--- config.mk ---
export PLATFORM = asap7
export DESIGN_NAME = exec_stage_unit
export DESIGN_NICKNAME = d
export VERILOG_FILES = /design/src/rtl/exec_stage_unit.sv
export SDC_FILE = /design/constraint.sdc
export NUM_CORES = 1
export LEC_CHECK = 0
export ABC_AREA = 1
export BUFFER_PORTS_ARGS = -buffer_cell BUFx2_ASAP7_75t_R
export CAP_MARGIN = 10
export CORE_UTILIZATION = 45
export CORNER = BC
export CTS_CLUSTER_SIZE = 16
export DETAILED_ROUTE_END_ITERATION = 12
export HOLD_SLACK_MARGIN = 15.0
export PLACE_DENSITY_LB_ADDON = 0.12
export SLEW_MARGIN = 25
export SYNTH_ARGS = -nofsm -noshare
export SYNTH_HDL_FRONTEND = slang
export SYNTH_SLANG_ARGS = --single-unit
--- constraint.sdc ---
# times in ps, capacitances in fF
create_clock -name clk -period 835 [get_ports clk]
set_input_delay 41.75 -clock clk [delete_from_list [all_inputs] [get_ports clk]]
set_output_delay 41.75 -clock clk [all_outputs]
set_load 0.5 [all_outputs]
--- src/rtl/exec_stage_unit.sv ---
// Registered Y86 execute stage: operand select, ALU with optional iterative multiply,
// CC register (bit ZF=2, SF=1, OF=0) and condition evaluation behind valid/ready handshakes.
module exec_stage_unit #(
  parameter int unsigned DATA_WID   = 64,
  parameter int unsigned STACK_STEP = 8,
  parameter bit          MUL_EN     = 1'b1
) (
  input  logic                clk,
  input  logic                rst,
  input  logic                in_valid,
  output logic                in_ready,
  input  logic [3:0]          icode,
  input  logic [3:0]          ifun,
  input  logic [DATA_WID-1:0] valA,
  input  logic [DATA_WID-1:0] valB,
  input  logic [DATA_WID-1:0] valC,
  input  logic [3:0]          dstE,
  input  logic                cc_hold,
  output logic                out_valid,
  input  logic                out_ready,
  output logic [DATA_WID-1:0] valE,
  output logic                cnd,
  output logic [3:0]          out_dstE,
  output logic [3:0]          out_icode,
  output logic                bad_fun,
  output logic [2:0]          cc_out,
  output logic                busy
);
  localparam int unsigned CNT_W = $clog2(DATA_WID + 1);
  localparam int unsigned MSB   = DATA_WID - 1;
  localparam int unsigned ZF    = 2;
  localparam int unsigned SF    = 1;
  localparam int unsigned OF    = 0;

  localparam logic [3:0] I_RRMOV = 4'h2, I_IRMOV = 4'h3, I_RMMOV = 4'h4, I_MRMOV = 4'h5,
                         I_OP    = 4'h6, I_JXX   = 4'h7, I_CALL  = 4'h8, I_RET   = 4'h9,
                         I_PUSH  = 4'hA, I_POP   = 4'hB;

  typedef enum logic {IDLE, MUL} state_t;
  state_t state_q, state_d;

  logic [DATA_WID-1:0] op_a, op_b, sum, diff, alu_res, mul_a, mul_b, acc;
  logic [CNT_W-1:0]    count;
  logic [3:0]          mul_icode, mul_dstE;
  logic [2:0]          cc_alu, cc_mul;
  logic                is_op, is_mul, bad_c, cc_wr, cnd_c, add_of, sub_of, alu_of;
  logic                out_free, mul_start, mul_commit, single_load, lt;

  always_comb begin
    case (icode)
      I_OP, I_RRMOV:                 op_a = valA;
      I_RMMOV, I_IRMOV, I_MRMOV:     op_a = valC;
      I_PUSH, I_POP, I_CALL, I_RET:  op_a = DATA_WID'(STACK_STEP);
      default:                       op_a = '0;
    endcase
    case (icode)
      I_OP, I_RMMOV, I_MRMOV, I_PUSH, I_POP, I_CALL, I_RET: op_b = valB;
      default:                                              op_b = '0;
    endcase
  end

  assign is_op  = (icode == I_OP);
  assign is_mul = is_op && (ifun == 4'd4) && MUL_EN;
  assign bad_c  = is_op && (ifun > 4'd3) && !is_mul;
  assign sum    = op_a + op_b;
  assign diff   = op_b - op_a;
  assign add_of = (op_a[MSB] == op_b[MSB]) && (sum[MSB] != op_a[MSB]);
  assign sub_of = (op_a[MSB] != op_b[MSB]) && (diff[MSB] != op_b[MSB]);

  always_comb begin
    alu_res = sum;
    alu_of  = 1'b0;
    cc_wr   = 1'b0;
    if (is_op) begin
      cc_wr = !bad_c && !is_mul;
      case (ifun)
        4'd0:    begin alu_res = sum;  alu_of = add_of; end
        4'd1:    begin alu_res = diff; alu_of = sub_of; end
        4'd2:    alu_res = op_a & op_b;
        4'd3:    alu_res = op_a ^ op_b;
        default: alu_res = '0;
      endcase
    end else if (icode == I_PUSH || icode == I_CALL) begin
      alu_res = diff;
    end
  end

  always_comb begin
    cc_alu     = '0;
    cc_alu[ZF] = (alu_res == '0);
    cc_alu[SF] = alu_res[MSB];
    cc_alu[OF] = alu_of;
    cc_mul     = '0;
    cc_mul[ZF] = (acc == '0);
    cc_mul[SF] = acc[MSB];
  end

  // Conditions read the CC register as it stands at acceptance.
  assign lt = cc_out[SF] ^ cc_out[OF];
  always_comb begin
    cnd_c = 1'b1;
    if (icode == I_RRMOV || icode == I_JXX) begin
      case (ifun)
        4'd0:    cnd_c = 1'b1;
        4'd1:    cnd_c = lt | cc_out[ZF];
        4'd2:    cnd_c = lt;
        4'd3:    cnd_c = cc_out[ZF];
        4'd4:    cnd_c = !cc_out[ZF];
        4'd5:    cnd_c = !lt;
        4'd6:    cnd_c = !lt && !cc_out[ZF];
        default: cnd_c = 1'b0;
      endcase
    end
  end

  assign out_free = !out_valid || out_ready;

  always_ff @(posedge clk or posedge rst) begin
    if (rst) state_q <= IDLE;
    else     state_q <= state_d;
  end

  always_comb begin
    state_d     = state_q;
    in_ready    = 1'b0;
    busy        = 1'b0;
    mul_start   = 1'b0;
    mul_commit  = 1'b0;
    single_load = 1'b0;
    case (state_q)
      IDLE: begin
        in_ready = out_free;
        if (in_valid && out_free) begin
          if (is_mul) begin
            mul_start = 1'b1;
            state_d   = MUL;
          end else begin
            single_load = 1'b1;
          end
        end
      end
      MUL: begin
        busy = 1'b1;
        if (count == '0 && out_free) begin
          mul_commit = 1'b1;
          state_d    = IDLE;
        end
      end
      default: state_d = IDLE;
    endcase
  end

  always_ff @(posedge clk or posedge rst) begin
    if (rst) begin
      mul_a     <= '0;
      mul_b     <= '0;
      acc       <= '0;
      count     <= '0;
      mul_icode <= '0;
      mul_dstE  <= '0;
      out_valid <= 1'b0;
      valE      <= '0;
      cnd       <= 1'b0;
      out_dstE  <= 4'hF;
      out_icode <= '0;
      bad_fun   <= 1'b0;
      cc_out    <= 3'b100;
    end else begin
      if (mul_start) begin
        mul_a     <= op_a;
        mul_b     <= op_b;
        acc       <= '0;
        count     <= CNT_W'(DATA_WID);
        mul_icode <= icode;
        mul_dstE  <= dstE;
      end else if (state_q == MUL && count != '0) begin
        if (mul_b[0]) acc <= acc + mul_a;
        mul_a <= mul_a << 1;
        mul_b <= mul_b >> 1;
        count <= count - CNT_W'(1);
      end

      if (single_load) begin
        out_valid <= 1'b1;
        valE      <= alu_res;
        cnd       <= cnd_c;
        out_dstE  <= (icode == I_RRMOV && !cnd_c) ? 4'hF : dstE;
        out_icode <= icode;
        bad_fun   <= bad_c;
      end else if (mul_commit) begin
        out_valid <= 1'b1;
        valE      <= acc;
        cnd       <= 1'b1;
        out_dstE  <= mul_dstE;
        out_icode <= mul_icode;
        bad_fun   <= 1'b0;
      end else if (out_ready) begin
        out_valid <= 1'b0;
      end

      if (single_load && cc_wr && !cc_hold)  cc_out <= cc_alu;
      else if (mul_commit && !cc_hold)       cc_out <= cc_mul;
    end
  end
endmodule
## Word-level counts from Yosys, hierarchy flattened

Index checks and enable logic that the tools add are counted.

| operators by class | value |
|---|---|
| $add $sub $neg | 4 |
| $lt $le $gt $ge | 1 |
| equality and inequality tests | 20 |
| multiplexer cells | 47 |
| bitwise gates (word level) | 5 |
| reduce and logical (&&, ||, !) cells | 39 |

Operators by type and width:

| cell | count |
|---|---|
| two-way mux 64 bit | 12 |
| one-hot mux 64 bit (4 select lines) | 1 |
| one-hot mux 64 bit (3 select lines) | 1 |
| adder 64 bit | 2 |
| logical NOT 64 bit | 2 |
| bitwise AND 64 bit | 1 |
| subtractor 64 bit | 1 |
| XOR 64 bit | 1 |
| == test 4 x 3 -> 1 bit, second input constant | 7 |
| two-way mux 1 bit | 21 |
| two-way mux 4 bit | 5 |
| == test 4 x 2 -> 1 bit, second input constant | 4 |
| == test 4 bit, second input constant | 4 |
| logical AND 1 bit | 14 |
| two-way mux 7 bit | 2 |
| nonzero test 2 bit | 4 |
| logical NOT 1 bit | 7 |
| logical NOT 7 bit | 1 |
| one-hot mux 1 bit (7 select lines) | 1 |
| nonzero test 7 bit | 1 |
| OR reduction 7 bit | 1 |
| subtractor 7 x 1 -> 7 bit, second input constant | 1 |
| two-way mux 3 bit | 2 |
| == test 4 x 1 -> 1 bit, second input constant | 1 |
| 14 further kinds | 19 |

| word-level totals | value |
|---|---|
| bits in registers | 286 |
| input bits | 209 |
| word-level logic and storage cells | 130 |

## Depth between registers and ports, before layout

Gate-level depths: netlist of run 1.

| depth | value |
|---|---|
| depth after elaboration | 10 |
| gate-level depth with buffers | 28 |

## Least setup slack after synthesis of run 1

Ideal clock, no wire load.

| path | value |
|---|---|
| kind | input to register |
| from | input icode[3] |
| to | register cc_out[2] |
| library setup time | 15.0 ps |
| arrival | 442.1 ps |
| data required time | 820.0 ps |
| path slack | 378.0 ps |
| stages on the path | 27 |
| buffers on the path | 3 |
| cell sequence | BUFx6f > NOR2x2 > NAND2x2 > NAND2x2 > BUFx6f > BUFx6f > AOI21x1 > INVx1 > FAx1 > INVx1 > OAI21x1 > OAI21x1 > NAND3x1 > AOI21x1 > OAI21x1 > INVx1 > NAND2x1 > AOI21x1 > OAI21x1 > AOI21x1 > NOR2x1 > NAND2x1 > NOR2x1 > NAND2x1 > NOR3x1 > AOI21x1 > AOI21x1 |

| between the ends | value |
|---|---|
| longest elaborated chain between the ends | 10 |

Ends and longest elaborated chain:

| what | line | RTL |
|---|---|---|
| from (decl) | 12 | `input logic [3:0] icode,` |
| parallel branches: the longest is 10 deep, another holds subtractor 64 bit | n/a |  |
| to (signal assigned) | 201 | `if (single_load && cc_wr && !cc_hold) cc_out <= cc_alu;` |
| to (signal assigned) | 202 | `else if (mul_commit && !cc_hold) cc_out <= cc_mul;` |
| to (decl) | 26 | `output logic [2:0] cc_out,` |

Several ways; the timed one is not identified.
A chain may end at the register's enable or synchronous reset.

## Worst setup path after layout of run 1

| path | value |
|---|---|
| from | input icode[1] |
| to | register cc_out[2] |

Same word-level chain as after synthesis.

==> results of run 1 <==
-- how the worst min path moves through the flow --
stage | from | endpoint | slack, ps | depth (start not counted)
after floorplan | mul_icode[1] | mul_icode[1] | 36 | 1
after global placement | mul_icode[1] | mul_icode[1] | 38 | 1
after detailed placement | mul_icode[1] | mul_icode[1] | 38 | 1
after CTS | valC[10] | mul_a[10] | 15 | 4
after global routing | valB[27] | mul_b[27] | 17 | 5
final | valB[27] | mul_b[27] | 21 | 5
-- synthesized netlist by cell type, types with 63 or more instances --
cell type	number	area (um2)
BUFx2	136	9.91
DFFASRHQNx1	286	108
AO32x1	86	10.0
AOI21x1	555	64.7
OAI21x1	621	72.4
XOR2x2	215	34.5
AO21x1	376	32.9
AO221x1	63	9.19
AND2x2	220	19.2
NAND2x1	630	55.1
NOR2x1	629	55.0
INVx1	798	34.9
AND3x1	98	8.57
OA21x2	130	13.3
-- logic make-up (layout without fill, tap and decap cells) --
logic type      after synthesis  in the layout
simple gates               1802           1802
other cells                   1            286
fa+ha+maj                    17             17
compound gates             1936           1936
xor+xnor                    225            225
buf+inv                    1017           1373
flops                       286            286
-- metal layers --
layer  vias up  routed length, um  GRT usage
M7           -                  0          0
M6           0                  6          0
M5           8                691     0.0326
M4         455               2660     0.0561
M3        3753               9390      0.319
M2       28800               7840      0.400
M1       18400                  -          -
-- critical path, cell delays in order --
cell     delay, ps
BUFx2           40
INVx1           25
NAND3x2         31
NAND2x2         50
BUFx6f          47
AOI21x1         36
XOR2x2          43
NAND2x1         25
NOR2x1          24
NAND2x1         29
NOR2x1          24
NAND2x1         20
INVx1           10
NAND2x1         16
NAND3x1         10
NAND2x1         14
AOI21x1          9
AOI21x1         13
NOR2x1          18
NAND2x1         13
NOR2x1          10
NAND2x1         11
NOR3x1          14
AOI21x1         11
AOI21x1          8
-- metrics by stage --
stage,worst slack [ps],util,power (mW),instance area [um2],hold slack (ps)
finish,237,0.495,4.23,641,21.2
global route,243,0.495,4.36,641,16.9
CTS,278,0.494,4.20,639,15.1
detailed placement,208,0.478,3.73,619,38.0
global placement,207,0.478,3.72,619,37.9
floorplan,50.3,-,3.37,599,36.0
-- cell type report --
class | instances | area, um2
Tap cell | 333 | 9.71
Clock buffer | 24 | 7.17
Clock inverter | 3 | 0.262
Tie cell | 286 | 12.5
Timing Repair Buffer | 502 | 38.5
Sequential cell | 286 | 108
Inverter | 844 | 37.8
Multi-Input combinational cell | 3980 | 426
Fill cell | 7446 | 655
-- sequential cells by signal, indices dropped and copies added, names as in the netlist --
| name | cells |
|---|---|
| mul_b | 64 |
| valE | 64 |
| mul_a | 64 |
| count | 7 |
| mul_icode | 4 |
| out_valid | 1 |
| mul_dstE | 4 |
| bad_fun | 1 |
| cc_out | 3 |
| out_dstE | 4 |
| cnd | 1 |
| state_q | 1 |
| out_icode | 4 |
| acc | 64 |
-- power by group --
part	internal (mW)	switching, mW
Clock	0.246	0.206
Sequential	0.788	0.208
Combinational	1.23	1.55
Total	2.26	1.96
-- repair_timing --
item,4_1_cts,5_1_grt
hold buffers,171,2
endpoints found under the hold margin,160,25
gates resized for setup,0,0
==> run metrics, run 1 <==
post-CTS setup repair buffer count 0; Critical Path Source icode[1]; Wirelength per Cell 3.29 um; Final Hold Viols 0; Root Buffer BUFx8; post-route clock period utilization 0.716; global-route wire length before repair 28.6 mm; Layout Nets 6,134; Crit path required time 903 ps; crit path max fanout just over 40; dpl cells 6,054; fmax 1.67 GHz; adder-cell share of the synthesized area 0.00418; sequential area share after synthesis 0.185; post-detail-place hpwl approximately 17 mm; GRT Total Usage 0.165; Post-synth ARST share 1.00; Max transition margin 0.252; Final TNS setup 0 ps; Yosys cell types 45; slew of the pin with the lowest slew margin 239 ps; Period minus WS final about 600 ps; CTS Buf Count 22; status complete, no violations; core footprint 1300 um2; final WL 20.6 mm; synth warn 1; P per Cell Area 6600 nW/um2; IO buf count 288; Setup Viol. Count Final 0; total grt overflow 0; Syn Area/Cell 0.111 um2; Crit Path Category in2reg; largest net degree at the start of global routing 86; Vias/cell 8.22; worst r2r path cells 10; die height 38.1 um; r2r setup slk 374 ps; # Max-Cap Violations 0; VDD IR max 2.59 mV; Die Width 38.1 um; reg2reg start count[1]; post-synthesis xor/xnor area fraction 0.0615; leakage power 373 nW; antenna viol nets, final 0; Startpoint Class primary input; I/O Pins between 200 and 300; Clock Sink Count 286; RSZ-0062 raised after global routing no; Synth Flop Type DFFASRHQNx1; Worst-path clk slew 12 ps; first-pass iteration count of the detailed router 4; area fraction in compound gates after synthesis 0.372; Seq cells post-synth 286; starting density of the core 0.453; Simple-Gate Fraction of Synth Area 0.289; CTS tree done; WP data arrival between 600 and 700 ps; Worst Setup End Kind flip-flop; largest family of logic cells by synthesized area compound AO/OA/AOI/OAI gates; die area 1450 um2; post-route insts no fill 6,258; Iter 0 DRT Violations 949; total number of vias ~51,000; # DRC 0; final slew viol count 0; via count of the first global-routing pass 43,700; reg-to-reg endpoint acc[58]; most frequent cells in the layout INVx1, NAND2x1, NOR2x1, OAI21x1, AOI21x1; P&R area growth vs syn 9.21%; worst skew pair latency between 70 and 80 ps; H-tree depth 1; num rows 133; clk buf depth 3; antenna cells 0; clk_skew between 10 and 15 ps; commonest non-fill, non-tap cell in the layout INVx1; share of cells above drive strength 1 0.222; HP Class in2reg; GP Congestion 0.684; Syn Std Cell Area 587 um2; Cells after Synth 5,284; Worst Setup EP cc_out[2]
Power figures use the tool's default switching activity.
==> run 2, diff against run 1 <==
Clock period 835 ps to 576 ps, I/O delays scaled along.
==> run metrics, run 2 (synthesized netlist as in run 1, its figures left out) <==
largest net degree at the start of global routing 67; Crit path required time ~640 ps; via count of the first global-routing pass between 40,000 and 50,000; GRT Total Usage 0.167; most frequent cells in the layout INVx1, NAND2x1, NOR2x1, OAI21x1, BUFx2; core footprint 1300 um2; Crit Path Category in2reg; leakage power 386 nW; die height 38.1 um; final WL 20.9 mm; WP data arrival between 500 and 600 ps; P per Cell Area approximately 9400 nW/um2; IO buf count 288; slew of the pin with the lowest slew margin 216 ps; H-tree depth 1; # Max-Cap Violations 0; combined buffer and inverter count along the critical path 6; first-pass iteration count of the detailed router 4; Worst-path clk slew 21 ps; Worst Setup End Kind flip-flop; Clock Sink Count 286; total number of vias between 50,000 and 60,000; CP max stage cell AOI21x1; num rows 133; Root Buffer BUFx8; I/O Pins 289; # resized after CTS 0; VDD IR max 3.50 mV; antenna cells 0; global-route wire length before repair 28.9 mm; post-route clock period utilization 0.888; status complete, no violations; RSZ-0062 raised after global routing no; CTS Buf Count 22; Layout Nets 6,328; worst skew pair latency 78 ps; P&R area growth vs syn 11.9%; # DRC 0; GP Congestion 0.717; Max transition margin 0.324; HP Class in2reg; crit path max fanout 18; CTS tree done; dpl cells 6,093; Final Hold Viols 0; Vias/cell around 8.1; die area 1450 um2; Iter 0 DRT Violations 1,030; Setup Viol. Count Final 0; share of cells above drive strength 1 0.247; Final TNS setup 0 ps; post-layout util 0.507; commonest non-fill, non-tap cell in the layout INVx1; Startpoint Class primary input; antenna viol nets, final 0; post-CTS setup repair buffer count 0; Die Width between 30 and 40 um; Wirelength per Cell 3.24 um; clk buf depth 3; post-detail-place hpwl 17.2 mm; fmax 1.96 GHz; Period minus WS final about 510 ps; CP peak stage delay 47 ps; final slew viol count 0; Top cell by count, worst path AOI21x1; CP delay by family, top simple AND/OR/NAND/NOR gates; total grt overflow 0; starting density of the core 0.453; post-route insts no fill 6,453; clk_skew 9.83 ps
[run 2: path summary, 6_finish.rpt]
path | start | end | slack (ps) | depth (start not counted)
max | icode[0] | cc_out[2] | 65 | 25
min | valB[2] | mul_b[2] | 23 | 7
max reg2reg | out_valid | mul_a[59] | 129 | 11
min reg2reg | mul_icode[1] | mul_icode[1] | 38 | 1
max in group asynchronous | rst | cc_out[2] | 422 | 8
min in group asynchronous | rst | mul_a[39] | 26 | 7
[run 2: worst register-to-register path, stage delays in order (launching register included)]
cell and delay, ps:
DFFASRHQNx1 39, INVx1 11, NAND2x1 16, AND3x1 45, AND3x2 74, NOR2x2 66
INVx3 57, BUFx6f 43, OAI21x1 42, BUFx2 18, AO21x1 15, OA21x2 13
[run 2: layout make-up]
cell class,count,area [um2]
Timing Repair Buffer,696,53.8
Clock buffer,26,7.36
Inverter,844,37.9
Clock inverter,2,0.204
Tie cell,286,12.5
Multi-Input combinational cell,3980,426
Sequential cell,286,108
Tap cell,333,9.71
Fill cell,7563,639
[run 2: power by group]
| group | switching, mW | internal, mW | leakage (nW) |
|---|---|---|---|
| Combinational | 2.27 | 1.81 | 345 |
| Sequential | 0.299 | 1.14 | 33.5 |
| Clock | 0.298 | 0.363 | 7.49 |
[run 2: what timing repair did]
item                                    in CTS  in global routing
hold endpoints to repair                   204                  0
hold buffers                               328                  0
endpoints found under the setup margin       0                  0
[run 2: per-stage QoR]
stage	power (mW)	hold WS (ps)	worst slack [ps]	area, um2
finish	6.17	23.1	64.7	656
global route	6.37	17.9	57.1	656
CTS	6.14	15.1	84.9	655
detailed placement	5.43	37.4	22.1	624
global placement	5.41	37.3	25.4	624
floorplan	4.87	31.7	132	599
[run 2: per-layer routing]
metal  vias to the layer above  routed length (um)  track usage
M3                        3985                9510        0.324
M4                         510                2840       0.0616
M6                           6                  24      0.00102
M7                           -                  13     0.000804
M1                       18800                   -            -
M2                       29200                7790        0.399
M5                          26                 716       0.0322
==> run 3, diff against run 2 <==
Settings changed: BUFFER_PORTS_ARGS -buffer_cell BUFx2_ASAP7_75t_R to -buffer_cell BUFx3_ASAP7_75t_R.
==> run metrics, run 3 (synthesized netlist as in run 1, its figures left out) <==
CTS tree done; Max transition margin 0.204; die area between 1000 and 1500 um2; Clock Sink Count approximately 290; worst r2r path cells 7; total number of vias 52,400; Worst-path clk slew 12 ps; post-route clock period utilization 0.897; Final Hold Viols 0; Layout Nets 6,367; Final TNS setup 0 ps; core footprint about 1300 um2; status complete, no violations; CTS Buf Count 22; Period minus WS final 517 ps; RSZ-0062 raised after global routing no; dpl cells 6,094; HP Class in2reg; slew of the pin with the lowest slew margin 255 ps; Wirelength per Cell 3.20 um; VDD IR max 3.55 mV; Root Buffer BUFx8; Setup Viol. Count Final 0; CP peak stage delay 49 ps; IO buf count around 290; fmax 1.94 GHz; r2r setup slk 140 ps; GP Congestion 0.691; Crit Path Category in2reg; # DRC 0; largest net degree at the start of global routing 85; WP data arrival 584 ps; P&R area growth vs syn 12.8%; worst skew pair latency 79 ps; global-route wire length before repair between 20 and 30 mm; first-pass iteration count of the detailed router 4; Vias/cell 8.07; Top cell by count, worst path AOI21x1; antenna viol nets, final 0; via count of the first global-routing pass ~45,000; die height 38.1 um; leakage power roughly 390 nW; total grt overflow 0; num rows 133; Startpoint Class primary input; commonest non-fill, non-tap cell in the layout INVx1; post-layout util 0.511; crit path max fanout 15; final WL 20.8 mm; H-tree depth 1; antenna cells 0; CP max stage cell AOI21x1; Worst Setup End Kind flip-flop; Hold Path Cell Cnt 5; clk buf depth 3; final slew viol count 0; starting density of the core 0.453; Die Width 38.1 um; share of cells above drive strength 1 0.252; post-detail-place hpwl 17.2 mm; Iter 0 DRT Violations 1,066; worst setup margin 59.4 ps; # Max-Cap Violations 0; I/O Pins 289; Crit path required time 644 ps; post-route insts no fill around 6,500; most frequent cells in the layout INVx1, NAND2x1, NOR2x1, OAI21x1, AOI21x1; clk_skew 11.0 ps; GRT Total Usage 0.167; pre-CTS setup slack 44.4 ps; P per Cell Area 9360 nW/um2
run 3: changes by cell type in the layout (fill, tap and decap cells not counted), sizes merged:
| cell | change |
|---|---|
| BUF | +38 |
| INV | +1 |
run 3: path summary, 6_finish.rpt:
kind                              from           to
setup / recovery              icode[0]    cc_out[2]
hold / removal                valB[44]    mul_b[44]
setup reg to reg             out_valid    mul_b[41]
hold reg to reg            out_dstE[1]  out_dstE[1]
max in group asynchronous          rst  out_dstE[0]
min in group asynchronous          rst    cc_out[2]
run 3: cell type report:
type	instances	area, um2
Clock buffer	25	7.19
Clock inverter	3	0.262
Fill cell	7412	633
Inverter	844	37.9
Multi-Input combinational cell	3980	426
Sequential cell	286	108
Tap cell	333	9.71
Tie cell	286	12.5
Timing Repair Buffer	735	59.8
run 3: worst max-delay path, delay by kind of cell:
| kind | cells | cell delay (ps) |
|---|---|---|
| xor gates and xnor gates | 2 | 75 |
| and+or+nand+nor | 10 | 179 |
| AOI/OAI and AO/OA | 8 | 154 |
| buffers and inverters | 7 | 115 |
run 3: per-layer routing:
layer / GRT usage / wire [um] / share of wire / vias up
M1: - / - / - / 18900
M2: 0.394 / 7570 / 0.36 / 29100
M3: 0.320 / 9450 / 0.46 / 3922
M4: 0.0695 / 3000 / 0.14 / 495
M5: 0.0334 / 721 / 0.035 / 16
M6: 0 / 9 / 0.00043 / 4
M7: 0 / 6 / 0.00029 / -
run 3: per-stage QoR:
| stage | power [mW] | hold WS (ps) | area (um2) |
|---|---|---|---|
| floorplan | 4.87 | 31.7 | 599 |
| global placement | 5.43 | 38.1 | 628 |
| detailed placement | 5.45 | 37.9 | 628 |
| CTS | 6.17 | 15.1 | 662 |
| global route | 6.40 | 17.9 | 662 |
| finish | 6.19 | 20.2 | 662 |
run 3: where the power goes:
group	internal [mW]	leakage, nW	switching, mW
Clock	0.356	7.37	0.299
Combinational	1.84	353	2.26
Sequential	1.14	33.5	0.297
run 3: what timing repair did:
item	4_1_cts	5_1_grt
setup buffers	0	0
hold endpoints to repair	230	0
hold buffers	370	0
